`src/rtl/pipeline_pkg.sv`:
```
// Shared pipeline constants and the fetch controller state encoding.
package pipeline_pkg;

    localparam int unsigned ADDR_W = 10;
    localparam int unsigned DATA_W = 32;
    localparam logic [31:0] HLT_CODE = 32'h0000_0001;

    typedef enum logic [1:0] {
        IDLE   = 2'd0,
        FETCH  = 2'd1,
        HALTED = 2'd2
    } estado_t;

endpackage

```
`src/rtl/unidad_busqueda_instrucciones.sv`:
```
// Instruction-fetch sequencer: drives the synchronous ROM address, pairs each
// returned word with its PC, and handles stalls, redirects and HLT.
module unidad_busqueda_instrucciones #(
    parameter int unsigned ADDR_W = pipeline_pkg::ADDR_W,
    parameter int unsigned DATA_W = pipeline_pkg::DATA_W,
    parameter logic [ADDR_W-1:0] RESET_VECTOR = '0,
    parameter logic [DATA_W-1:0] HLT_CODE = pipeline_pkg::HLT_CODE
) (
    input  logic              clk,
    input  logic              reset_n,
    input  logic              start,
    input  logic              stall,
    input  logic              redirect,
    input  logic [ADDR_W-1:0] redirect_target,
    output logic [ADDR_W-1:0] direccion,
    input  logic [DATA_W-1:0] instruccion,
    output logic [DATA_W-1:0] inst_out,
    output logic [ADDR_W-1:0] pc_out,
    output logic              inst_valid,
    output logic              halted,
    output logic [15:0]       instr_count
);

    import pipeline_pkg::*;

    estado_t           estado;
    logic [ADDR_W-1:0] pc_fetch;
    logic [ADDR_W-1:0] pc_pend;
    logic              pend_valid;
    logic              entrega;
    logic              es_hlt;

    assign inst_out   = instruccion;
    assign pc_out     = pc_pend;
    assign halted     = (estado == HALTED);
    assign inst_valid = (estado == FETCH) && pend_valid && !redirect;
    assign entrega    = inst_valid && !stall;
    assign es_hlt     = entrega && (instruccion == HLT_CODE);

    // Outside FETCH the ROM is parked on the reset vector so a start edge
    // finds the first word already addressed.
    always_comb begin
        direccion = RESET_VECTOR;
        if (estado == FETCH) begin
            if (redirect)
                direccion = redirect_target;
            else if (stall)
                direccion = pc_pend;
            else
                direccion = pc_fetch;
        end
    end

    always_ff @(posedge clk or negedge reset_n) begin
        if (!reset_n) begin
            estado      <= IDLE;
            pc_fetch    <= RESET_VECTOR + 1'b1;
            pc_pend     <= RESET_VECTOR;
            pend_valid  <= 1'b0;
            instr_count <= 16'd0;
        end else begin
            case (estado)
                FETCH: begin
                    if (redirect) begin
                        pc_pend    <= redirect_target;
                        pc_fetch   <= redirect_target + 1'b1;
                        pend_valid <= 1'b1;
                    end else if (!stall) begin
                        if (es_hlt) begin
                            estado     <= HALTED;
                            pend_valid <= 1'b0;
                        end else begin
                            pc_pend    <= pc_fetch;
                            pc_fetch   <= pc_fetch + 1'b1;
                            pend_valid <= 1'b1;
                        end
                    end
                    if (entrega && instr_count != 16'hFFFF)
                        instr_count <= instr_count + 16'd1;
                end
                default: begin
                    pend_valid <= 1'b0;
                    if (start) begin
                        estado      <= FETCH;
                        pc_pend     <= RESET_VECTOR;
                        pc_fetch    <= RESET_VECTOR + 1'b1;
                        pend_valid  <= 1'b1;
                        instr_count <= 16'd0;
                    end
                end
            endcase
        end
    end

endmodule

```
`config.mk`:
```
export PLATFORM = asap7
export DESIGN_NAME = unidad_busqueda_instrucciones
export DESIGN_NICKNAME = d
export VERILOG_FILES = /design/src/rtl/pipeline_pkg.sv /design/src/rtl/unidad_busqueda_instrucciones.sv
export SDC_FILE = /design/constraint.sdc
export NUM_CORES = 1
export LEC_CHECK = 0
export ABC_AREA = 1
export BUFFER_PORTS_ARGS = -buffer_cell BUFx2_ASAP7_75t_R
export CAP_MARGIN = 20
export CELL_PAD_IN_SITES_DETAIL_PLACEMENT = 1
export CELL_PAD_IN_SITES_GLOBAL_PLACEMENT = 2
export CORE_MARGIN = 1.2
export CORE_UTILIZATION = 32
export CORNER = TC
export CTS_CLUSTER_DIAMETER = 20
export CTS_CLUSTER_SIZE = 40
export DETAILED_ROUTE_END_ITERATION = 6
export GPL_TIMING_DRIVEN = 1
export MAX_ROUTING_LAYER = M5
export PLACE_DENSITY = 0.87
export SKIP_LAST_GASP = 1
export SLEW_MARGIN = 20
export SYNTH_ARGS = -nofsm -noshare
export SYNTH_HDL_FRONTEND = slang
export SYNTH_SLANG_ARGS = --single-unit
```
`constraint.sdc`:
```
# times in ps, capacitances in fF
create_clock -name clk -period 340 [get_ports clk]
set_clock_uncertainty 20 [all_clocks]
set_input_delay 17 -clock clk [delete_from_list [all_inputs] [get_ports clk]]
set_output_delay 17 -clock clk [all_outputs]
set_load 0.5 [all_outputs]
```
`asap7_excerpts/config.mk`:
```
# Some lines of asap7/config.mk
# A value set with ?= is a default, which the design's own settings replace.
export DONT_USE_CELLS          = *x1p*_ASAP7* *xp*_ASAP7*
export DONT_USE_CELLS          += SDF* ICG*
export IO_PLACER_H             ?= M4
export IO_PLACER_V             ?= M5
export PLACE_DENSITY ?= 0.60
export MIN_ROUTING_LAYER       ?= M2
export MIN_CLK_ROUTING_LAYER   ?= M4
export MAX_ROUTING_LAYER       ?= M7
```
`asap7_excerpts/tech.lef`:
```
# Some lines of asap7/lef/asap7_tech_1x_201209.lef
LAYER M1
  TYPE ROUTING ;
  DIRECTION VERTICAL ;
  PITCH 0.036 ;
  WIDTH 0.018 ;
END M1
LAYER M2
  TYPE ROUTING ;
  DIRECTION HORIZONTAL ;
  WIDTH 0.018 ;
  PITCH 0.045 0.036 ;
END M2
LAYER M3
  TYPE ROUTING ;
  DIRECTION VERTICAL ;
  PITCH 0.036 ;
  WIDTH 0.018 ;
END M3
LAYER M4
  TYPE ROUTING ;
  DIRECTION HORIZONTAL ;
  PITCH 0.048 ;
  WIDTH 0.024 ;
END M4
LAYER M5
  TYPE ROUTING ;
  DIRECTION VERTICAL ;
  PITCH 0.048 ;
  WIDTH 0.024 ;
END M5
LAYER M6
  TYPE ROUTING ;
  DIRECTION HORIZONTAL ;
  PITCH 0.064 ;
  WIDTH 0.032 ;
END M6
LAYER M7
  TYPE ROUTING ;
  DIRECTION VERTICAL ;
  PITCH 0.064 ;
  WIDTH 0.032 ;
  TYPE ROUTING ;
  DIRECTION VERTICAL ;
END M7
# Some lines of asap7/lef/asap7sc7p5t_28_R_1x_220121a.lef
SITE asap7sc7p5t
  CLASS CORE ;
  SIZE 0.054 BY 0.270 ;
END asap7sc7p5t
```
`asap7_excerpts/setRC.tcl`:
```
# Some lines of asap7/setRC.tcl
# kohm/um and fF/um, for estimates until the routed wires are extracted.
set_layer_rc -layer M2 -resistance 4.62311E-02 -capacitance 1.84542E-01
set_layer_rc -layer M3 -resistance 3.63251E-02 -capacitance 1.53955E-01
set_layer_rc -layer M4 -resistance 2.03083E-02 -capacitance 1.89434E-01
set_layer_rc -layer M5 -resistance 1.93005E-02 -capacitance 1.71593E-01
set_layer_rc -layer M6 -resistance 1.18619E-02 -capacitance 1.76146E-01
set_layer_rc -layer M7 -resistance 1.25311E-02 -capacitance 1.47030E-01
set_wire_rc -signal -resistance 3.23151E-02 -capacitance 1.73323E-01
set_wire_rc -clock -resistance 5.13971E-02 -capacitance 1.44549E-01
```
`asap7_excerpts/cells.lib`:
```
/* Parts of the Liberty data used for synthesis and timing (excerpt, values as in the source).
   Cells: for some kinds of gate, the type with the most total area after synthesis of run 1. It
   also covers part of the worst setup path after synthesis of run 1. Some of that path's arcs have
   their delay table, with only the index points near the path's slews and loads. Of an arc's
   conditions, only those that set its delay on the path are kept. The other tables are samples, cut
   to their first index points. All files have the units and conditions of the first. Everything
   else is left out. */
/* asap7/lib/NLDM/asap7sc7p5t_INVBUF_RVT_TT_nldm_220122.lib.gz */
library (asap7sc7p5t_INVBUF_RVT_TT_nldm_211120) {
  delay_model : table_lookup;
  capacitive_load_unit (1,ff);
  leakage_power_unit : "1pW";
  time_unit : "1ps";
  voltage_unit : "1V";
  nom_temperature : 25;
  nom_voltage : 0.7;
  operating_conditions (PVT_0P7V_25C) {
    process : 1;
    temperature : 25;
    voltage : 0.7;
  }
  lu_table_template (delay_template_7x7_x1) {
    variable_1 : input_net_transition;
    variable_2 : total_output_net_capacitance;
  }
  cell (BUFx2_ASAP7_75t_R) {
    area : 0.0729;
    leakage_power () {
      value : 136.426;
    }
    pin (Y) {
      direction : output;
      function : "A";
      max_capacitance : 92.16;
    }
    pin (A) {
      direction : input;
      capacitance : 0.534279;
    }
  }
  cell (BUFx6f_ASAP7_75t_R) {
    area : 0.1458;
    pin (Y) {
      direction : output;
      function : "A";
      max_capacitance : 184.32;
      timing () {
        related_pin : "A";
        timing_sense : positive_unate;
        timing_type : combinational;
        cell_fall (delay_template_7x7_x1) {
          index_1 ("10, 20, 40, 80");
          index_2 ("2.88, 5.76, 11.52");
          values ( \
            "17.6858, 19.9362, 23.7036", \
            "21.2604, 23.4789, 27.2467", \
            "27.2737, 29.6023, 33.501", \
            "35.5785, 38.1133, 42.1747" \
          );
        }
      }
    }
    pin (A) {
      direction : input;
      capacitance : 1.20287;
    }
  }
  cell (INVx2_ASAP7_75t_R) {
    area : 0.05832;
    pin (Y) {
      direction : output;
      function : "!A";
      max_capacitance : 92.16;
      timing () {
        related_pin : "A";
        timing_sense : negative_unate;
        timing_type : combinational;
        cell_fall (delay_template_7x7_x1) {
          index_1 ("20, 40, 80");
          index_2 ("2.88, 5.76, 11.52");
          values ( \
            "12.9774, 18.1067, 27.4291", \
            "17.2747, 24.2315, 34.7631", \
            "22.9061, 32.6405, 46.77" \
          );
        }
      }
    }
    pin (A) {
      direction : input;
      capacitance : 1.19281;
    }
  }
}
/* asap7/lib/NLDM/asap7sc7p5t_OA_RVT_TT_nldm_211120.lib.gz */
library (asap7sc7p5t_OA_RVT_TT_nldm_211120) {
  lu_table_template (delay_template_7x7_x1) {
    variable_1 : input_net_transition;
    variable_2 : total_output_net_capacitance;
  }
  cell (OAI21x1_ASAP7_75t_R) {
    area : 0.11664;
    leakage_power () {
      value : 140.085;
    }
    pin (Y) {
      direction : output;
      function : "(!A1 * !A2) + (!B)";
      max_capacitance : 46.08;
    }
    pin (A1) {
      direction : input;
      capacitance : 1.1124;
    }
    pin (A2) {
      direction : input;
      capacitance : 0.952497;
    }
    pin (B) {
      direction : input;
      capacitance : 1.25069;
    }
  }
  cell (OAI22x1_ASAP7_75t_R) {
    area : 0.1458;
    pin (Y) {
      direction : output;
      function : "(!A1 * !A2) + (!B1 * !B2)";
      max_capacitance : 46.08;
      timing () {
        related_pin : "A1";
        timing_sense : negative_unate;
        timing_type : combinational;
        when : "(!A2 * B1 * !B2)";
        cell_rise (delay_template_7x7_x1) {
          index_1 ("5, 10, 20, 40");
          index_2 ("0.72, 1.44, 2.88");
          values ( \
            "10.3241, 13.2796, 19.0503", \
            "11.5696, 14.5339, 20.3517", \
            "13.8526, 17.0877, 22.938", \
            "17.1863, 21.009, 27.8282" \
          );
        }
      }
    }
    pin (A1) {
      direction : input;
      capacitance : 1.07027;
    }
    pin (A2) {
      direction : input;
      capacitance : 1.2082;
    }
    pin (B1) {
      direction : input;
      capacitance : 0.978748;
    }
    pin (B2) {
      direction : input;
      capacitance : 1.12179;
    }
  }
}
/* asap7/lib/NLDM/asap7sc7p5t_SEQ_RVT_TT_nldm_220123.lib */
library (asap7sc7p5t_SEQ_RVT_TT_nldm_220123) {
  power_lut_template (passive_power_template_7x1) {
    variable_1 : input_transition_time;
  }
  cell (DFFASRHQNx1_ASAP7_75t_R) {
    area : 0.37908;
    leakage_power () {
      value : 288.555;
    }
    pin (QN) {
      direction : output;
      function : "IQN";
      max_capacitance : 46.08;
    }
    pin (CLK) {
      direction : input;
      capacitance : 0.462899;
      internal_power () {
        when : "(!D * !RESETN * !SETN * !QN)";
        rise_power (passive_power_template_7x1) {
          index_1 ("5, 10, 20");
          values ( \
            "0.267014, 0.264108, 0.259228" \
          );
        }
      }
    }
    pin (D) {
      direction : input;
      capacitance : 0.561679;
    }
    pin (RESETN) {
      direction : input;
      capacitance : 0.73979;
    }
    pin (SETN) {
      direction : input;
      capacitance : 1.07945;
    }
    ff (IQN,IQNN) {
      clear : "!SETN";
      clocked_on : "CLK";
      next_state : "!D";
      preset : "!RESETN";
    }
  }
}
/* asap7/lib/NLDM/asap7sc7p5t_SIMPLE_RVT_TT_nldm_211120.lib.gz */
library (asap7sc7p5t_SIMPLE_RVT_TT_nldm_211120) {
  lu_table_template (delay_template_7x7_x1) {
    variable_1 : input_net_transition;
    variable_2 : total_output_net_capacitance;
  }
  power_lut_template (power_template_7x7_x1) {
    variable_1 : input_transition_time;
    variable_2 : total_output_net_capacitance;
  }
  cell (NAND2x1_ASAP7_75t_R) {
    area : 0.08748;
    leakage_power () {
      value : 91.2355;
    }
    pin (Y) {
      direction : output;
      function : "(!A) + (!B)";
      max_capacitance : 46.08;
      timing () {
        related_pin : "B";
        timing_sense : negative_unate;
        timing_type : combinational;
        cell_rise (delay_template_7x7_x1) {
          index_1 ("20, 40, 80");
          index_2 ("5.76, 11.52, 23.04");
          values ( \
            "34.1504, 57.0868, 102.469", \
            "41.8162, 64.6018, 110.272", \
            "55.8825, 79.3889, 124.63" \
          );
        }
      }
      internal_power () {
        related_pin : "B";
        rise_power (power_template_7x7_x1) {
          index_1 ("5, 10");
          index_2 ("0.72, 1.44");
          values ( \
            "0.193895, 0.201608", \
            "0.186267, 0.19231" \
          );
        }
      }
    }
    pin (A) {
      direction : input;
      capacitance : 0.990183;
    }
    pin (B) {
      direction : input;
      capacitance : 0.990331;
    }
  }
  cell (NOR2x1_ASAP7_75t_R) {
    area : 0.08748;
    leakage_power () {
      value : 82.0628;
    }
    pin (Y) {
      direction : output;
      function : "(!A * !B)";
      max_capacitance : 46.08;
    }
    pin (A) {
      direction : input;
      capacitance : 1.00136;
    }
    pin (B) {
      direction : input;
      capacitance : 1.01718;
    }
  }
  cell (NOR2x2_ASAP7_75t_R) {
    area : 0.1458;
    pin (Y) {
      direction : output;
      function : "(!A * !B)";
      max_capacitance : 92.16;
      timing () {
        related_pin : "A";
        timing_sense : negative_unate;
        timing_type : combinational;
        cell_fall (delay_template_7x7_x1) {
          index_1 ("10, 20, 40");
          index_2 ("2.88, 5.76, 11.52, 23.04");
          values ( \
            "12.9059, 17.7242, 27.2258, 45.9804", \
            "16.426, 21.2654, 30.7164, 49.3939", \
            "21.9103, 27.9938, 37.7915, 56.8479" \
          );
        }
      }
    }
    pin (A) {
      direction : input;
      capacitance : 1.93079;
    }
    pin (B) {
      direction : input;
      capacitance : 2.05083;
    }
  }
}
```
[Word level (Yosys, flattened, before mapping)]
Cells that the tools add are included.
Cells by class
  add/sub/neg operators: 3
  equality and inequality tests: 10
  mux-type cells: 26
  reductions and logical operators: 11
Operators with widths (count)
  10-bit 2-to-1 mux: 13
  16-bit 2-to-1 mux: 3
  32-bit by 1-bit equality test with 1-bit output, second input constant: 1
  10-bit by 1-bit adder with 10-bit output, second input constant: 2
  16-bit by 1-bit adder with 16-bit output, second input constant: 1
  16-bit inequality test, second input constant: 1
  2-bit 2-to-1 mux: 5
  2-bit inequality test, second input constant: 3
  3-bit inequality test, second input constant: 2
  1-bit logical AND: 5
  1-bit 2-to-1 mux: 5
  4-bit AND reduction: 1
  3-bit AND reduction: 1
  2-bit by 1-bit equality test with 1-bit output, second input constant: 1
  2-bit equality test, second input constant: 1
  1-bit logical NOT: 2
  2-bit by 1-bit inequality test with 1-bit output, second input constant: 1
  2-bit AND reduction: 1
  2-bit nonzero test: 1
Word-level totals
  register bits: 39
  input port bits: 47
  output and inout bits: 70
  word-level logic and storage cells: 55

[Logic depth before layout (Yosys ltp)]
Gate-level depths: netlist of run 1.
  depth in word-level cells: 9
  depth in mapped cells: 10

[Worst setup path after synthesis of run 1]
No wires, ideal clock.
  path type: register to register
  from: reg estado[0]
  to: reg pc_pend[2] (netlist: pc_out[2])
  setup time: 28.3 ps
  data arrival time: 261.2 ps
  setup slack: 30.5 ps
  stages on the path, launching flop included: 9
  path buffers: 1
  clock period less this slack: 309.5 ps
  cell sequence: DFFASRHQNx1 INVx2 NAND2x2 NAND2x1 INVx2 NOR2x2 NOR2x2 BUFx6f OAI22x1
On the way
  longest elaborated chain between the ends: 7
RTL lines
  from (decl): line unidad_busqueda_instrucciones.sv:26  | estado_t estado;
  from (signal assigned): line unidad_busqueda_instrucciones.sv:56  | estado <= IDLE;
  from (signal assigned): line unidad_busqueda_instrucciones.sv:70  | estado <= HALTED;
  from (signal assigned): line unidad_busqueda_instrucciones.sv:84  | estado <= FETCH;
  2-bit by 1-bit equality test with 1-bit output *: line unidad_busqueda_instrucciones.sv:36, unidad_busqueda_instrucciones.sv:62
  1-bit logical AND (2 in series): line unidad_busqueda_instrucciones.sv:36  | assign inst_valid = (estado == FETCH) && pend_valid && !redirect;
  1-bit logical AND: line unidad_busqueda_instrucciones.sv:37  | assign entrega = inst_valid && !stall;
  1-bit logical AND: line unidad_busqueda_instrucciones.sv:38  | assign es_hlt = entrega && (instruccion == HLT_CODE);
  3-bit inequality test (no line)
  3-bit AND reduction (no line)
  to (signal assigned): line unidad_busqueda_instrucciones.sv:65  | pc_pend <= redirect_target;
  to (signal assigned): line unidad_busqueda_instrucciones.sv:73  | pc_pend <= pc_fetch;
  to (decl): line unidad_busqueda_instrucciones.sv:28  | logic [ADDR_W-1:0] pc_pend;
Mark *: on every way between the ends. The rest lies on a longest branch, timed or not.
A chain may end at the register's enable or synchronous reset.

[Worst setup path after layout of run 1]
  from: reg estado[0]
  to: reg pc_fetch[4]
On the way
  longest elaborated chain between the ends: 7
RTL lines
  2-bit by 1-bit equality test with 1-bit output *: line unidad_busqueda_instrucciones.sv:36, unidad_busqueda_instrucciones.sv:62
  1-bit logical AND (2 in series): line unidad_busqueda_instrucciones.sv:36
  1-bit logical AND: line unidad_busqueda_instrucciones.sv:37
  1-bit logical AND: line unidad_busqueda_instrucciones.sv:38
  3-bit inequality test (no line)
  3-bit AND reduction (no line)
  to (signal assigned): line unidad_busqueda_instrucciones.sv:57  | pc_fetch <= RESET_VECTOR + 1'b1;
  to (signal assigned): line unidad_busqueda_instrucciones.sv:66  | pc_fetch <= redirect_target + 1'b1;
  to (signal assigned): line unidad_busqueda_instrucciones.sv:74  | pc_fetch <= pc_fetch + 1'b1;
  to (decl): line unidad_busqueda_instrucciones.sv:27  | logic [ADDR_W-1:0] pc_fetch;
Marked as above.

[Use of the excerpt's cells after synthesis of run 1]
Cells by type
  DFFASRHQNx1: count 39, total area 14.784 sq um
  NAND2x1: count 44, total area 3.849 sq um
  NOR2x1: count 43, total area 3.762 sq um
  OAI21x1: count 26, total area 3.033 sq um
  OAI22x1: count 19, total area 2.770 sq um
  BUFx2: count 35, total area 2.552 sq um
  BUFx6f: count 5, total area 0.729 sq um
  NOR2x2: count 4, total area 0.583 sq um
  INVx2: count 8, total area 0.467 sq um
  other types (26): count 146, total area 13.734 sq um
  total: count 369, total area 46.262 sq um

[Cell delays on the worst setup path before layout of run 1]
No wires, ideal clock.
Launch
  path type: register to register
  launch clock arrival: 0.0 ps
Arcs
  DFFASRHQNx1: timing arc CLK->QN, edges rise->fall, slew at the input 0.0 ps, load capacitance 2.30 fF, cell delay 61.9 ps, output arrival 61.9 ps
  INVx2: timing arc A->Y, edges fall->rise, slew at the input 34.0 ps, load capacitance 3.06 fF, cell delay 18.9 ps, output arrival 80.8 ps
  NAND2x2: timing arc B->Y, edges rise->fall, slew at the input 21.8 ps, load capacitance 7.32 fF, cell delay 20.6 ps, output arrival 101.4 ps
  NAND2x1: timing arc B->Y, edges fall->rise, slew at the input 30.3 ps, load capacitance 5.92 fF, cell delay 38.8 ps, output arrival 140.2 ps
  INVx2: timing arc A->Y, edges rise->fall, slew at the input 58.5 ps, load capacitance 3.21 fF, cell delay 20.8 ps, output arrival 161.0 ps
  NOR2x2: timing arc B->Y, edges fall->rise, slew at the input 23.4 ps, load capacitance 6.88 fF, cell delay 25.1 ps, output arrival 186.1 ps
  NOR2x2: timing arc A->Y, edges rise->fall, slew at the input 36.2 ps, load capacitance 8.11 fF, cell delay 30.7 ps, output arrival 216.8 ps
  BUFx6f: timing arc A->Y, edges fall->fall, slew at the input 37.1 ps, load capacitance 10.47 fF, cell delay 31.9 ps, output arrival 248.7 ps
  OAI22x1: timing arc A1->Y, edges fall->rise, slew at the input 17.3 ps, load capacitance 0.56 fF, cell delay 12.5 ps, output arrival 261.2 ps
At the end point
  data arrival time: 261.2 ps
  data required time: 291.7 ps
  setup slack: 30.5 ps

==> impl_results.html, run 1 <==
<table>
<tr><th>Metric</th><th>Value</th></tr>
<tr><th colspan="2">STA</th></tr>
<tr><td>Setup repair after global routing missed its margin</td><td>false</td></tr>
<tr><td>Slew @ Worst Pin</td><td>91.36 ps</td></tr>
<tr><td>Setup TNS after final layout</td><td>0 ps</td></tr>
<tr><td>Max Transition Viols Final</td><td>0</td></tr>
<tr><td>Count of endpoints failing setup in the final report</td><td>0</td></tr>
<tr><td>Count of endpoints failing hold in the final timing report</td><td>0</td></tr>
<tr><td>Maximum clock rate</td><td>3082 MHz</td></tr>
<tr><td>Crit share post-route</td><td>95.43%</td></tr>
<tr><td>Fin crit period</td><td>324.5 ps</td></tr>
<tr><td>Headroom to the max-slew limit</td><td>71.45%</td></tr>
<tr><td>Post-route worst hold slack</td><td>1.672 ps</td></tr>
<tr><th colspan="2">Place</th></tr>
<tr><td>Final Wtd Congestion</td><td>0.5904</td></tr>
<tr><td>Port Buffers</td><td>116</td></tr>
<tr><td>Area of placed instances</td><td>56.57 µm²</td></tr>
<tr><td>Post-detail-place hpwl</td><td>957.6 µm</td></tr>
<tr><th colspan="2">Cells and area</th></tr>
<tr><td>Fillers</td><td>964</td></tr>
<tr><td>Synth-to-Final Area Change</td><td>27.73%</td></tr>
<tr><td>Inserted Diodes</td><td>0</td></tr>
<tr><td>Post-route cell area</td><td>59.09 µm²</td></tr>
<tr><td>Layout cell share with drive strength beyond 1</td><td>41.52%</td></tr>
<tr><td>Layout Utilization</td><td>42.65%</td></tr>
<tr><td>NumNets Final</td><td>571</td></tr>
<tr><th colspan="2">Logic synthesis</th></tr>
<tr><td>Yosys reg bits</td><td>39</td></tr>
<tr><td>Number of distinct library cell variants in the gate-level netlist after synthesis</td><td>35</td></tr>
<tr><td>Mapped Avg Cell Area</td><td>0.1254 µm²</td></tr>
<tr><td>Post-synthesis async set-or-reset flop share</td><td>100.0%</td></tr>
<tr><td>Leading register cell type out of synthesis</td><td>DFFASRHQNx1_ASAP7_75t_R</td></tr>
<tr><td>Number of warning messages in the yosys log</td><td>1</td></tr>
<tr><td>Proportion of netlist area held by the largest area contributor</td><td>31.96%</td></tr>
<tr><td>Synthesized cell area</td><td>46.26 µm²</td></tr>
<tr><td>Biggest area consumer among synthesized cells</td><td>DFFASRHQNx1_ASAP7_75t_R</td></tr>
<tr><td>Mapped Cells</td><td>369</td></tr>
<tr><td>Share of synthesized area occupied by flip-flops and latches</td><td>31.96%</td></tr>
<tr><td>Ranking of synthesized cells by instance count</td><td>NAND2x1_ASAP7_75t_R, INVx1_ASAP7_75t_R, NOR2x1_ASAP7_75t_R</td></tr>
<tr><td>Top cells by area, synth</td><td>DFFASRHQNx1_ASAP7_75t_R, NAND2x1_ASAP7_75t_R, NOR2x1_ASAP7_75t_R</td></tr>
<tr><td>Most repeated cell in the gate-level netlist after synthesis</td><td>NAND2x1_ASAP7_75t_R</td></tr>
<tr><th colspan="2">Detailed routing</th></tr>
<tr><td>Detailed Route WL</td><td>1146 µm</td></tr>
<tr><td>DRC violation count after routing</td><td>0</td></tr>
<tr><td>Per-cell via count in the routed design</td><td>5.903</td></tr>
<tr><td>Routed vias</td><td>3,607</td></tr>
<tr><td>Avg WL per Cell</td><td>1.876 µm</td></tr>
<tr><td>Detailed router's first-iteration violation count</td><td>37</td></tr>
<tr><td>Routed wire length on M4</td><td>116 µm</td></tr>
<tr><td>Number of detailed-routing iterations run before antenna repair</td><td>2</td></tr>
<tr><td>Antenna Nets Post-Route</td><td>0</td></tr>
<tr><td>M3 routed wirelength</td><td>521 µm</td></tr>
<tr><td>Wl on M2</td><td>459 µm</td></tr>
<tr><th colspan="2">Setup path</th></tr>
<tr><td>Type of element launching the critical path</td><td>flip-flop</td></tr>
<tr><td>Class of the most critical setup path</td><td>reg2reg</td></tr>
<tr><td>Critical-path maximum fanout</td><td>10</td></tr>
<tr><td>Cell at the slowest stage of the critical path</td><td>DFFASRHQNx1_ASAP7_75t_R</td></tr>
<tr><td>Maximum cell stage delay along the critical path</td><td>72 ps</td></tr>
<tr><td>Required time at the endpoint of the critical path</td><td>360 ps</td></tr>
<tr><td>Critical-path cell list</td><td>INVx2 -&gt; NAND2x2 -&gt; BUFx3 -&gt; NAND2x1 -&gt; INVx2 -&gt; NOR2x2 -&gt; NOR2x2 -&gt; BUFx6f -&gt; OAI22x1</td></tr>
<tr><td>Critical path arrival</td><td>344 ps</td></tr>
<tr><td>Category of the worst setup path capture point</td><td>flip-flop</td></tr>
<tr><th colspan="2">GRT</th></tr>
<tr><td>First-pass GRT wire length</td><td>1839 µm</td></tr>
<tr><td>Global-route usage over all layers</td><td>8.946%</td></tr>
<tr><td>Number of global-route vias before repair</td><td>3,747</td></tr>
<tr><td>Global route total overflow</td><td>0</td></tr>
<tr><td>Largest net degree at the start of global routing</td><td>22</td></tr>
<tr><th colspan="2">Flow run</th></tr>
<tr><td>Number of maximum-capacitance constraint violations</td><td>0</td></tr>
<tr><th colspan="2">Power and ir drop</th></tr>
<tr><td>Switching share of power</td><td>40.35%</td></tr>
<tr><td>Sequential power share</td><td>38.5%</td></tr>
<tr><td>Leakage power</td><td>41.93 nW</td></tr>
<tr><td>Maximum VDD drop</td><td>3161 µV</td></tr>
<tr><td>Reported net switching power</td><td>0.1802 mW</td></tr>
<tr><td>Gate power share</td><td>42.4%</td></tr>
<tr><td>Clock share of power</td><td>19.1%</td></tr>
<tr><td>P per Cell Area</td><td>7558 nW/µm²</td></tr>
<tr><td>Internal power</td><td>0.2664 mW</td></tr>
<tr><th colspan="2">Status</th></tr>
<tr><td>Outcome</td><td>complete, no violations</td></tr>
<tr><th colspan="2">Die</th></tr>
<tr><td>Number of core rows</td><td>43</td></tr>
<tr><td>Die height</td><td>14.42 µm</td></tr>
<tr><td>Chip Width</td><td>14.42 µm</td></tr>
<tr><td>Core Area</td><td>138.6 µm²</td></tr>
<tr><td>Initial core utilization</td><td>33.39%</td></tr>
<tr><td>Number of ports placed on the die boundary</td><td>117</td></tr>
<tr><td>Area of the die</td><td>208.0 µm²</td></tr>
<tr><th colspan="2">Hold path</th></tr>
<tr><td>Class of the tightest hold or removal check</td><td>in2async</td></tr>
<tr><th colspan="2">Clock tree</th></tr>
<tr><td>Total CTS buffers</td><td>5</td></tr>
<tr><td>Clock Latency Late Sink</td><td>58 ps</td></tr>
<tr><td>Clock slew at reported path FFs</td><td>27 ps</td></tr>
<tr><td>Clock tree from TritonCTS</td><td>built</td></tr>
<tr><td>Longest Clk Path Bufs</td><td>2</td></tr>
<tr><td>Level count of the clock H-tree</td><td>2</td></tr>
<tr><td>Root Driver</td><td>BUFx4_ASAP7_75t_R</td></tr>
<tr><td>Number of clock sinks</td><td>39</td></tr>
</table>
-- cell families after synthesis --
kind of cell    share of synthesized area (%)
compound gates                          24.33
xor+xnor                                3.152
buf+inv                                 13.27
flops                                   31.96
other cells                           0.09455
simple gates                            27.20
-- power groups by stage --
stage	registers, mW	logic [mW]	clock network [mW]
2_1_floorplan	0.172	0.131	0
3_3_place_gp	0.175	0.185	0
3_5_place_dp	0.176	0.187	0
4_1_cts	0.172	0.192	0.0867
5_1_grt	0.174	0.201	0.0905
6_report	0.172	0.189	0.0852
-- path summary, 6_finish.rpt --
kind,startpoint,end,slack [ps],cells past startpoint
max,estado[0],pc_fetch[4],16,9
min,reset_n,pc_fetch[3],2,5
max reg2reg,estado[0],pc_fetch[4],16,9
min reg2reg,pc_out[2],pc_out[2],36,1
max in group asynchronous,reset_n,pc_fetch[0],239,5
min in group clk,start,instr_count[9],4,6
-- timing repair --
| action | CTS | global route |
|---|---|---|
| hold endpoints to repair | 37 | 0 |
| endpoints found under the setup margin | 4 | 4 |
| setup buffers | 2 | 0 |
| resized for setup | 0 | 1 |
| hold buffers | 21 | 0 |
| pin swaps | 1 | 0 |
-- cell type report --
cell class	instances	area, µm²	area share [%]
tie	39	1.706	2.887
timing repair buffer	153	11.56	19.57
clock inverter	3	0.2916	0.4935
clock buffer	5	0.5103	0.8636
sequential	39	14.78	25.02
multi-input combinational	234	25.30	42.81
inverter	52	2.435	4.120
tap	86	2.508	4.244
-- cells in the final DEF, fill, tap and decap left out, types with 2 or more instances in the layout --
master                   Yosys  routed
AND2x2_ASAP7_75t_R           8       8
AND3x1_ASAP7_75t_R           6       6
AND4x2_ASAP7_75t_R           2       2
AO21x1_ASAP7_75t_R          25      25
AOI21x1_ASAP7_75t_R         13      13
BUFx2_ASAP7_75t_R           35     137
BUFx3_ASAP7_75t_R            2      13
BUFx4_ASAP7_75t_R            0       5
BUFx6f_ASAP7_75t_R           5       3
DFFASRHQNx1_ASAP7_75t_R     39      39
INVx1_ASAP7_75t_R           43      42
INVx2_ASAP7_75t_R            8       9
INVx3_ASAP7_75t_R            1       2
NAND2x1_ASAP7_75t_R         44      44
NAND2x2_ASAP7_75t_R          5       5
NAND3x1_ASAP7_75t_R          4       4
NOR2x1_ASAP7_75t_R          43      43
NOR2x2_ASAP7_75t_R           4       4
NOR3x2_ASAP7_75t_R           2       2
OA21x2_ASAP7_75t_R          10      10
OA22x2_ASAP7_75t_R           4       4
OAI21x1_ASAP7_75t_R         26      26
OAI22x1_ASAP7_75t_R         19      19
OR4x1_ASAP7_75t_R            3       3
TIEHIx1_ASAP7_75t_R          1      39
XNOR2x2_ASAP7_75t_R          2       2
XOR2x2_ASAP7_75t_R           6       6
-- stage by stage --
stage,setup slack [ps],cells,power (mW)
global route,1.332,611,0.4660
detailed placement,9.461,580,0.3631
finish,15.53,611,0.4466
global placement,16.24,580,0.3609
floorplan,30.49,407,0.3034
CTS,8.658,611,0.4509
-- routing by layer --
metal  GRT usage, %  vias up  share of wire (%)
M3            13.60      214                 45
M4            2.849       46                 10
M7                -        -                  0
M6                -        0                  0
M5            2.401        0                4.2
M2            14.70     1919                 40
M1                -     1428                  -
-- state kept, by name (all words and copies together) (netlist names) --
register	cells
instr_count	16
pc_fetch	10
pc_out	10
estado	2
pend_valid	1
-- critical path, delay by kind of cell, from the launching register on --
family                 cells  cell delay, ps
buffers and inverters      4              97
AO/OA/AOI/OAI              1              15
flip-flops                 1              72
AND/OR/NAND/NOR            4              98
No activity file was read; power rests on OpenSTA's default activity.
==> run 2, diff against run 1 <==
--- a/config.mk
+++ b/config.mk
@@ -5,20 +5,21 @@
 export SDC_FILE = /design/constraint.sdc
 export NUM_CORES = 1
 export LEC_CHECK = 0
-export ABC_AREA = 1
+export ABC_AREA = 0
 export BUFFER_PORTS_ARGS = -buffer_cell BUFx2_ASAP7_75t_R
 export CAP_MARGIN = 20
 export CELL_PAD_IN_SITES_DETAIL_PLACEMENT = 1
 export CELL_PAD_IN_SITES_GLOBAL_PLACEMENT = 2
 export CORE_MARGIN = 1.2
-export CORE_UTILIZATION = 32
+export CORE_UTILIZATION = 31
 export CORNER = TC
 export CTS_CLUSTER_DIAMETER = 20
 export CTS_CLUSTER_SIZE = 40
 export DETAILED_ROUTE_END_ITERATION = 6
 export GPL_TIMING_DRIVEN = 1
 export MAX_ROUTING_LAYER = M5
-export PLACE_DENSITY = 0.87
+export PLACE_DENSITY = 0.86
+export SETUP_SLACK_MARGIN = 15.0
 export SKIP_LAST_GASP = 1
 export SLEW_MARGIN = 20
 export SYNTH_ARGS = -nofsm -noshare
==> constraint.sdc (replaced) <==
# times in ps, capacitances in fF
create_clock -name clk -period 340 [get_ports clk]
set_clock_uncertainty 20 [all_clocks]
set_input_delay 68 -clock clk [delete_from_list [all_inputs] [get_ports clk]]
set_output_delay 68 -clock clk [all_outputs]
set_load 0.5 [all_outputs]
==> impl_results.html, run 2 <==
<table>
<tr><th>Metric</th><th>Value</th></tr>
<tr><th colspan="2">Logic synthesis</th></tr>
<tr><td>Synthesized cell area</td><td>41.07 µm²</td></tr>
<tr><td>Share of synthesized area occupied by flip-flops and latches</td><td>36.00%</td></tr>
<tr><td>Mapped Avg Cell Area</td><td>0.1288 µm²</td></tr>
<tr><td>Biggest area consumer among synthesized cells</td><td>DFFASRHQNx1_ASAP7_75t_R</td></tr>
<tr><td>Mapped Cells</td><td>319</td></tr>
<tr><td>Leading register cell type out of synthesis</td><td>DFFASRHQNx1_ASAP7_75t_R</td></tr>
<tr><td>Complex-gate fraction of the synthesized area</td><td>24.85%</td></tr>
<tr><td>Ranking of synthesized cells by instance count</td><td>DFFASRHQNx1_ASAP7_75t_R, BUFx2_ASAP7_75t_R, INVx1_ASAP7_75t_R</td></tr>
<tr><td>Proportion of netlist area held by the largest area contributor</td><td>36.00%</td></tr>
<tr><td>Dominant combinational cell family by area after synthesis</td><td>compound AO/OA/AOI/OAI gates</td></tr>
<tr><td>Top cells by area, synth</td><td>DFFASRHQNx1_ASAP7_75t_R, OA21x2_ASAP7_75t_R, BUFx2_ASAP7_75t_R</td></tr>
<tr><td>Post-synthesis simple-gate area fraction</td><td>23.64%</td></tr>
<tr><td>XOR/XNOR Fraction of Synth Area</td><td>2.378%</td></tr>
<tr><td>Most repeated cell in the gate-level netlist after synthesis</td><td>DFFASRHQNx1_ASAP7_75t_R</td></tr>
<tr><td>Yosys reg bits</td><td>39</td></tr>
<tr><td>Area share of fa/ha/maj cells after synthesis</td><td>0%</td></tr>
<tr><td>Number of distinct library cell variants in the gate-level netlist after synthesis</td><td>33</td></tr>
<tr><td>Number of warning messages in the yosys log</td><td>1</td></tr>
<tr><td>Post-synthesis async set-or-reset flop share</td><td>100.0%</td></tr>
<tr><th colspan="2">GRT</th></tr>
<tr><td>Number of global-route vias before repair</td><td>3,516</td></tr>
<tr><td>First-pass GRT wire length</td><td>1808 µm</td></tr>
<tr><td>Global-route usage over all layers</td><td>9.297%</td></tr>
<tr><td>Largest net degree at the start of global routing</td><td>26</td></tr>
<tr><td>Global route total overflow</td><td>0</td></tr>
<tr><th colspan="2">Detailed routing</th></tr>
<tr><td>Detailed router's first-iteration violation count</td><td>45</td></tr>
<tr><td>Detailed Route WL</td><td>1160 µm</td></tr>
<tr><td>Avg WL per Cell</td><td>2.039 µm</td></tr>
<tr><td>Antenna Nets Post-Route</td><td>0</td></tr>
<tr><td>Routed vias</td><td>3,632</td></tr>
<tr><td>DRC violation count after routing</td><td>0</td></tr>
<tr><td>Per-cell via count in the routed design</td><td>6.383</td></tr>
<tr><td>Number of detailed-routing iterations run before antenna repair</td><td>4</td></tr>
<tr><th colspan="2">STA</th></tr>
<tr><td>Fin crit period</td><td>320.0 ps</td></tr>
<tr><td>Maximum clock rate</td><td>3125 MHz</td></tr>
<tr><td>Headroom to the max-slew limit</td><td>62.64%</td></tr>
<tr><td>Count of endpoints failing setup in the final report</td><td>0</td></tr>
<tr><td>Setup repair after global routing missed its margin</td><td>true</td></tr>
<tr><td>Count of endpoints failing hold in the final timing report</td><td>0</td></tr>
<tr><td>Slew @ Worst Pin</td><td>119.6 ps</td></tr>
<tr><td>Max Transition Viols Final</td><td>0</td></tr>
<tr><td>Crit share post-route</td><td>94.11%</td></tr>
<tr><th colspan="2">Die</th></tr>
<tr><td>Number of ports placed on the die boundary</td><td>117</td></tr>
<tr><td>Initial core utilization</td><td>31.64%</td></tr>
<tr><td>Number of core rows</td><td>42</td></tr>
<tr><td>Area of the die</td><td>193.5 µm²</td></tr>
<tr><td>Die height</td><td>13.91 µm</td></tr>
<tr><td>Core Area</td><td>129.8 µm²</td></tr>
<tr><td>Chip Width</td><td>13.91 µm</td></tr>
<tr><th colspan="2">Cells and area</th></tr>
<tr><td>Inserted Diodes</td><td>0</td></tr>
<tr><td>Most used cells in the layout excluding fill and tap cells</td><td>BUFx2_ASAP7_75t_R, BUFx3_ASAP7_75t_R, DFFASRHQNx1_ASAP7_75t_R, TIEHIx1_ASAP7_75t_R, INVx1_ASAP7_75t_R</td></tr>
<tr><td>Final std cells w/o fill</td><td>569</td></tr>
<tr><td>Flip-flop count of the largest register after layout</td><td>16</td></tr>
<tr><td>Layout Utilization</td><td>42.97%</td></tr>
<tr><td>Leading cell type in the layout, fill and taps excluded</td><td>BUFx2_ASAP7_75t_R</td></tr>
<tr><td>Layout cell share with drive strength beyond 1</td><td>49.69%</td></tr>
<tr><td>Fillers</td><td>913</td></tr>
<tr><td>NumNets Final</td><td>531</td></tr>
<tr><td>Register ranked first by flip-flop count</td><td>instr_count</td></tr>
<tr><td>Synth-to-Final Area Change</td><td>35.82%</td></tr>
<tr><th colspan="2">Clock tree</th></tr>
<tr><td>Level count of the clock H-tree</td><td>2</td></tr>
<tr><td>Clock Latency Late Sink</td><td>56 ps</td></tr>
<tr><td>Root Driver</td><td>BUFx4_ASAP7_75t_R</td></tr>
<tr><td>Clock tree from TritonCTS</td><td>built</td></tr>
<tr><td>Total CTS buffers</td><td>5</td></tr>
<tr><td>Longest Clk Path Bufs</td><td>2</td></tr>
<tr><td>Number of clock sinks</td><td>39</td></tr>
<tr><td>Clock slew at reported path FFs</td><td>25 ps</td></tr>
<tr><th colspan="2">Setup path</th></tr>
<tr><td>Type of element launching the critical path</td><td>flip-flop</td></tr>
<tr><td>Critical-path cell list</td><td>NAND2x1 -&gt; OA211x2 -&gt; AO21x1 -&gt; AND2x2 -&gt; BUFx2</td></tr>
<tr><td>Maximum cell stage delay along the critical path</td><td>68 ps</td></tr>
<tr><td>Critical path arrival</td><td>232 ps</td></tr>
<tr><td>Required time at the endpoint of the critical path</td><td>252 ps</td></tr>
<tr><td>Class of the most critical setup path</td><td>reg2out</td></tr>
<tr><td>Critical-path maximum fanout</td><td>2</td></tr>
<tr><td>Category of the worst setup path capture point</td><td>output port</td></tr>
<tr><td>Cell at the slowest stage of the critical path</td><td>DFFASRHQNx1_ASAP7_75t_R</td></tr>
<tr><th colspan="2">Place</th></tr>
<tr><td>Placed insts</td><td>546</td></tr>
<tr><td>Port Buffers</td><td>116</td></tr>
<tr><td>Final Wtd Congestion</td><td>0.6069</td></tr>
<tr><td>Post-detail-place hpwl</td><td>939 µm</td></tr>
<tr><th colspan="2">Power and ir drop</th></tr>
<tr><td>Total power</td><td>0.4171 mW</td></tr>
<tr><td>Leakage power</td><td>42.99 nW</td></tr>
<tr><td>P per Cell Area</td><td>7477 nW/µm²</td></tr>
<tr><td>Maximum VDD drop</td><td>2494 µV</td></tr>
<tr><th colspan="2">Status</th></tr>
<tr><td>Outcome</td><td>complete, no violations</td></tr>
<tr><th colspan="2">Flow run</th></tr>
<tr><td>Number of maximum-capacitance constraint violations</td><td>0</td></tr>
<tr><th colspan="2">Hold path</th></tr>
<tr><td>Class of the tightest hold or removal check</td><td>in2async</td></tr>
</table>
[run 2: cell families (layout without fill, tap and decap cells)]
family          after synthesis  in the layout
buf+inv                      81            209
compound gates               90             90
simple gates                102            102
flops                        39             39
xor+xnor                      6              6
other cells                   1             39
[run 2: worst paths after layout]
| kind | from | to | slack [ps] | cells after the start |
|---|---|---|---|---|
| setup / recovery | pc_out[1] | direccion[1] | 20 | 5 |
| hold / removal | reset_n | instr_count[9] | 7 | 1 |
| setup reg to reg | instr_count[4] | instr_count[5] | 25 | 7 |
| hold reg to reg | pc_fetch[3] | pc_fetch[3] | 40 | 1 |
| max in group asynchronous | reset_n | instr_count[8] | 214 | 2 |
| min in group clk | start | estado[1] | 11 | 2 |
[run 2: power breakdown]
part / switching (mW) / internal [mW]
sequential: 0.0175 / 0.131
clock: 0.0441 / 0.0447
combinational: 0.0824 / 0.0975
total: 0.144 / 0.273
[run 2: per-stage QoR]
stage	hold WS, ps	setup slack [ps]	cell area [µm²]	setup TNS [ps]
after global placement	38.90	0.2039	53.33	0
final	6.780	20.02	55.78	0
after CTS	6.620	15.66	54.72	0
after detailed placement	40.63	-2.765	53.33	-4.528
after floorplan	21.33	7.983	42.88	0
after global routing	7.979	11.92	55.78	0
[run 2: critical path, delay by kind of cell, from the launching register on]
| kind | cells | cell delay (ps) |
|---|---|---|
| DFF | 1 | 68 |
| AOI/OAI and AO/OA | 2 | 60 |
| and+or+nand+nor | 2 | 30 |
| buffers and inverters | 1 | 18 |
[run 2: what timing repair did]
item	4_1_cts	5_1_grt
gates resized for setup	5	3
pin swaps	2	3
endpoints found under the hold margin	0	0
hold buffers	0	0
setup endpoints to repair	17	15
setup buffers	4	11
[run 2: cell type report]
cell class	count	area [µm²]	area share (%)
tap	84	2.449	4.391
inverter	34	1.502	2.692
clock buffer	8	0.8602	1.542
tie	39	1.706	3.058
multi-input combinational	198	21.18	37.98
timing repair buffer	167	13.30	23.84
sequential	39	14.78	26.50
[run 2: layer usage]
| metal | vias up | wire (µm) | track usage, % |
|---|---|---|---|
| M3 | 237 | 531 | 13.80 |
| M7 | - | 0 | - |
| M2 | 1970 | 490 | 17.27 |
| M4 | 41 | 100 | 1.778 |
| M6 | 0 | 0 | - |
| M1 | 1384 | - | - |
| M5 | 0 | 38 | 1.944 |
==> run 3, diff against run 2 <==
--- a/config.mk
+++ b/config.mk
@@ -18,7 +18,7 @@
 export DETAILED_ROUTE_END_ITERATION = 6
 export GPL_TIMING_DRIVEN = 1
 export MAX_ROUTING_LAYER = M5
-export PLACE_DENSITY = 0.86
+export PLACE_DENSITY = 0.84
 export SETUP_SLACK_MARGIN = 15.0
 export SKIP_LAST_GASP = 1
 export SLEW_MARGIN = 20
==> impl_results.html, run 3 (synthesis results as in run 2) <==
<table>
<tr><th>Metric</th><th>Value</th></tr>
<tr><th colspan="2">Place</th></tr>
<tr><td>Post-detail-place hpwl</td><td>940.2 µm</td></tr>
<tr><td>Area of placed instances</td><td>53.51 µm²</td></tr>
<tr><td>Setup WS pre-CTS</td><td>-1.209 ps</td></tr>
<tr><td>Port Buffers</td><td>116</td></tr>
<tr><td>Final Wtd Congestion</td><td>0.6096</td></tr>
<tr><th colspan="2">Die</th></tr>
<tr><td>Number of core rows</td><td>42</td></tr>
<tr><td>Area of the die</td><td>193.5 µm²</td></tr>
<tr><td>Core Area</td><td>129.8 µm²</td></tr>
<tr><td>Chip Width</td><td>13.91 µm</td></tr>
<tr><td>Number of ports placed on the die boundary</td><td>117</td></tr>
<tr><td>Die height</td><td>13.91 µm</td></tr>
<tr><td>Initial core utilization</td><td>31.64%</td></tr>
<tr><th colspan="2">Setup path</th></tr>
<tr><td>Start of the worst register-to-register path</td><td>instr_count[7]</td></tr>
<tr><td>Critical-path maximum fanout</td><td>12</td></tr>
<tr><td>Type of element launching the critical path</td><td>flip-flop</td></tr>
<tr><td>Class of the most critical setup path</td><td>reg2reg</td></tr>
<tr><td>Required time at the endpoint of the critical path</td><td>359 ps</td></tr>
<tr><td>Category of the worst setup path capture point</td><td>flip-flop</td></tr>
<tr><td>Flop-to-flop setup slack</td><td>22 ps</td></tr>
<tr><td>Critical path arrival</td><td>337 ps</td></tr>
<tr><td>Number of cell instances on the worst register-to-register path</td><td>7</td></tr>
<tr><td>Critical register-to-register path endpoint</td><td>instr_count[4]</td></tr>
<tr><th colspan="2">GRT</th></tr>
<tr><td>First-pass GRT wire length</td><td>1836 µm</td></tr>
<tr><td>Number of global-route vias before repair</td><td>3,555</td></tr>
<tr><td>Global-route usage over all layers</td><td>9.450%</td></tr>
<tr><td>Largest net degree at the start of global routing</td><td>22</td></tr>
<tr><td>Global route total overflow</td><td>0</td></tr>
<tr><th colspan="2">Detailed routing</th></tr>
<tr><td>Per-cell via count in the routed design</td><td>6.427</td></tr>
<tr><td>Routed vias</td><td>3,689</td></tr>
<tr><td>Avg WL per Cell</td><td>2.040 µm</td></tr>
<tr><td>Antenna Nets Post-Route</td><td>0</td></tr>
<tr><td>DRC violation count after routing</td><td>0</td></tr>
<tr><td>Detailed router's first-iteration violation count</td><td>55</td></tr>
<tr><td>Detailed Route WL</td><td>1171 µm</td></tr>
<tr><td>Number of detailed-routing iterations run before antenna repair</td><td>4</td></tr>
<tr><th colspan="2">Cells and area</th></tr>
<tr><td>Post-route cell area</td><td>56.21 µm²</td></tr>
<tr><td>Synth-to-Final Area Change</td><td>36.85%</td></tr>
<tr><td>Flip-flop count of the largest register after layout</td><td>16</td></tr>
<tr><td>Leading cell type in the layout, fill and taps excluded</td><td>BUFx2_ASAP7_75t_R</td></tr>
<tr><td>NumNets Final</td><td>536</td></tr>
<tr><td>Most used cells in the layout excluding fill and tap cells</td><td>BUFx2_ASAP7_75t_R, BUFx3_ASAP7_75t_R, DFFASRHQNx1_ASAP7_75t_R, TIEHIx1_ASAP7_75t_R, INVx1_ASAP7_75t_R</td></tr>
<tr><td>Inserted Diodes</td><td>0</td></tr>
<tr><td>Register ranked first by flip-flop count</td><td>instr_count</td></tr>
<tr><td>Layout cell share with drive strength beyond 1</td><td>50.00%</td></tr>
<tr><th colspan="2">STA</th></tr>
<tr><td>Max Transition Viols Final</td><td>0</td></tr>
<tr><td>Fin crit period</td><td>318.2 ps</td></tr>
<tr><td>Slew @ Worst Pin</td><td>101.0 ps</td></tr>
<tr><td>Post-route worst hold slack</td><td>0.8139 ps</td></tr>
<tr><td>Setup WS post-layout</td><td>21.82 ps</td></tr>
<tr><td>Headroom to the max-slew limit</td><td>68.44%</td></tr>
<tr><td>Count of endpoints failing setup in the final report</td><td>0</td></tr>
<tr><td>Crit share post-route</td><td>93.58%</td></tr>
<tr><td>Setup repair after global routing missed its margin</td><td>true</td></tr>
<tr><td>Maximum clock rate</td><td>3143 MHz</td></tr>
<tr><td>Count of endpoints failing hold in the final timing report</td><td>0</td></tr>
<tr><th colspan="2">Power and ir drop</th></tr>
<tr><td>P per Cell Area</td><td>7409 nW/µm²</td></tr>
<tr><td>Gate power share</td><td>42.7%</td></tr>
<tr><td>Clock share of power</td><td>21.4%</td></tr>
<tr><td>Reported net switching power</td><td>0.1439 mW</td></tr>
<tr><td>Total power</td><td>0.4164 mW</td></tr>
<tr><td>Switching share of power</td><td>34.56%</td></tr>
<tr><td>Maximum VDD drop</td><td>3137 µV</td></tr>
<tr><td>Internal power</td><td>0.2724 mW</td></tr>
<tr><td>Sequential power share</td><td>35.9%</td></tr>
<tr><td>Leakage power</td><td>43.85 nW</td></tr>
<tr><th colspan="2">Clock tree</th></tr>
<tr><td>Number of clock sinks</td><td>39</td></tr>
<tr><td>Total CTS buffers</td><td>5</td></tr>
<tr><td>Level count of the clock H-tree</td><td>2</td></tr>
<tr><td>Clock tree from TritonCTS</td><td>built</td></tr>
<tr><td>Clock Latency Late Sink</td><td>56 ps</td></tr>
<tr><td>Clock slew at reported path FFs</td><td>23 ps</td></tr>
<tr><td>Root Driver</td><td>BUFx4_ASAP7_75t_R</td></tr>
<tr><td>Longest Clk Path Bufs</td><td>2</td></tr>
<tr><th colspan="2">Hold path</th></tr>
<tr><td>Class of the tightest hold or removal check</td><td>in2async</td></tr>
<tr><th colspan="2">Flow run</th></tr>
<tr><td>Number of maximum-capacitance constraint violations</td><td>0</td></tr>
<tr><th colspan="2">Status</th></tr>
<tr><td>Outcome</td><td>complete, no violations</td></tr>
</table>
[run 3: cell types whose count changed in the layout (fill, tap and decap cells not counted), sizes merged]
| cell | delta |
|---|---|
| BUF | +5 |
[run 3: power by group through the flow]
stage	Combinational, mW	Sequential [mW]	Clock (mW)
3_5_place_dp	0.167	0.154	0
3_3_place_gp	0.165	0.154	0
4_1_cts	0.171	0.151	0.0908
2_1_floorplan	0.105	0.154	0
6_report	0.178	0.149	0.0893
5_1_grt	0.188	0.151	0.0948
[run 3: metrics by stage]
step	std cells	util [%]	TNS [ps]
after global routing	574	43.30	0
final	574	43.30	0
after floorplan	357	-	0
after CTS	560	42.25	0
after global placement	548	41.22	0
after detailed placement	548	41.22	-1.209
[run 3: repair_timing]
item | 4_1_cts | 5_1_grt
endpoints found under the setup margin | 11 | 23
gates resized for setup | 3 | 6
pin swaps | 1 | 6
setup buffers | 4 | 14
hold buffers | 0 | 0
[run 3: area by class of cell]
class | count | area, µm²
clock buffers | 8 | 0.8602
fillers | 893 | 73.61
repair buffers | 172 | 13.78
flip-flops and latches | 39 | 14.78
multi-input cells | 198 | 21.13
tie cells | 39 | 1.706
well taps | 84 | 2.449
inverters | 34 | 1.502
[run 3: worst max path at each step]
| stage | from | to | slack (ps) |
|---|---|---|---|
| after detailed placement | redirect | pc_fetch[9] | -1 |
| after global routing | instr_count[10] | instr_count[11] | 11 |
| after CTS | estado[1] | direccion[8] | 16 |
| after global placement | redirect | pc_fetch[9] | 1 |
| after floorplan | instr_count[3] | instr_count[4] | 8 |
| final | instr_count[7] | instr_count[4] | 22 |
[run 3: layer usage]
layer / GRT usage (%) / up-vias / wire (µm)
M5: 1.944 / 0 / 38
M6: - / 0 / 0
M3: 13.67 / 224 / 520
M1: - / 1395 / -
M7: - / - / 0
M2: 17.64 / 2026 / 509
M4: 2.187 / 44 / 102
[run 3: critical path, cell delays in order, from the launching register on]
cell and delay (ps):
DFFASRHQNx1_ASAP7_75t_R 70, OR5x1_ASAP7_75t_R 57, OR3x1_ASAP7_75t_R 40, OA21x2_ASAP7_75t_R 29
BUFx3_ASAP7_75t_R 28, AO21x1_ASAP7_75t_R 26, OA21x2_ASAP7_75t_R 18, OAI21x1_ASAP7_75t_R 12
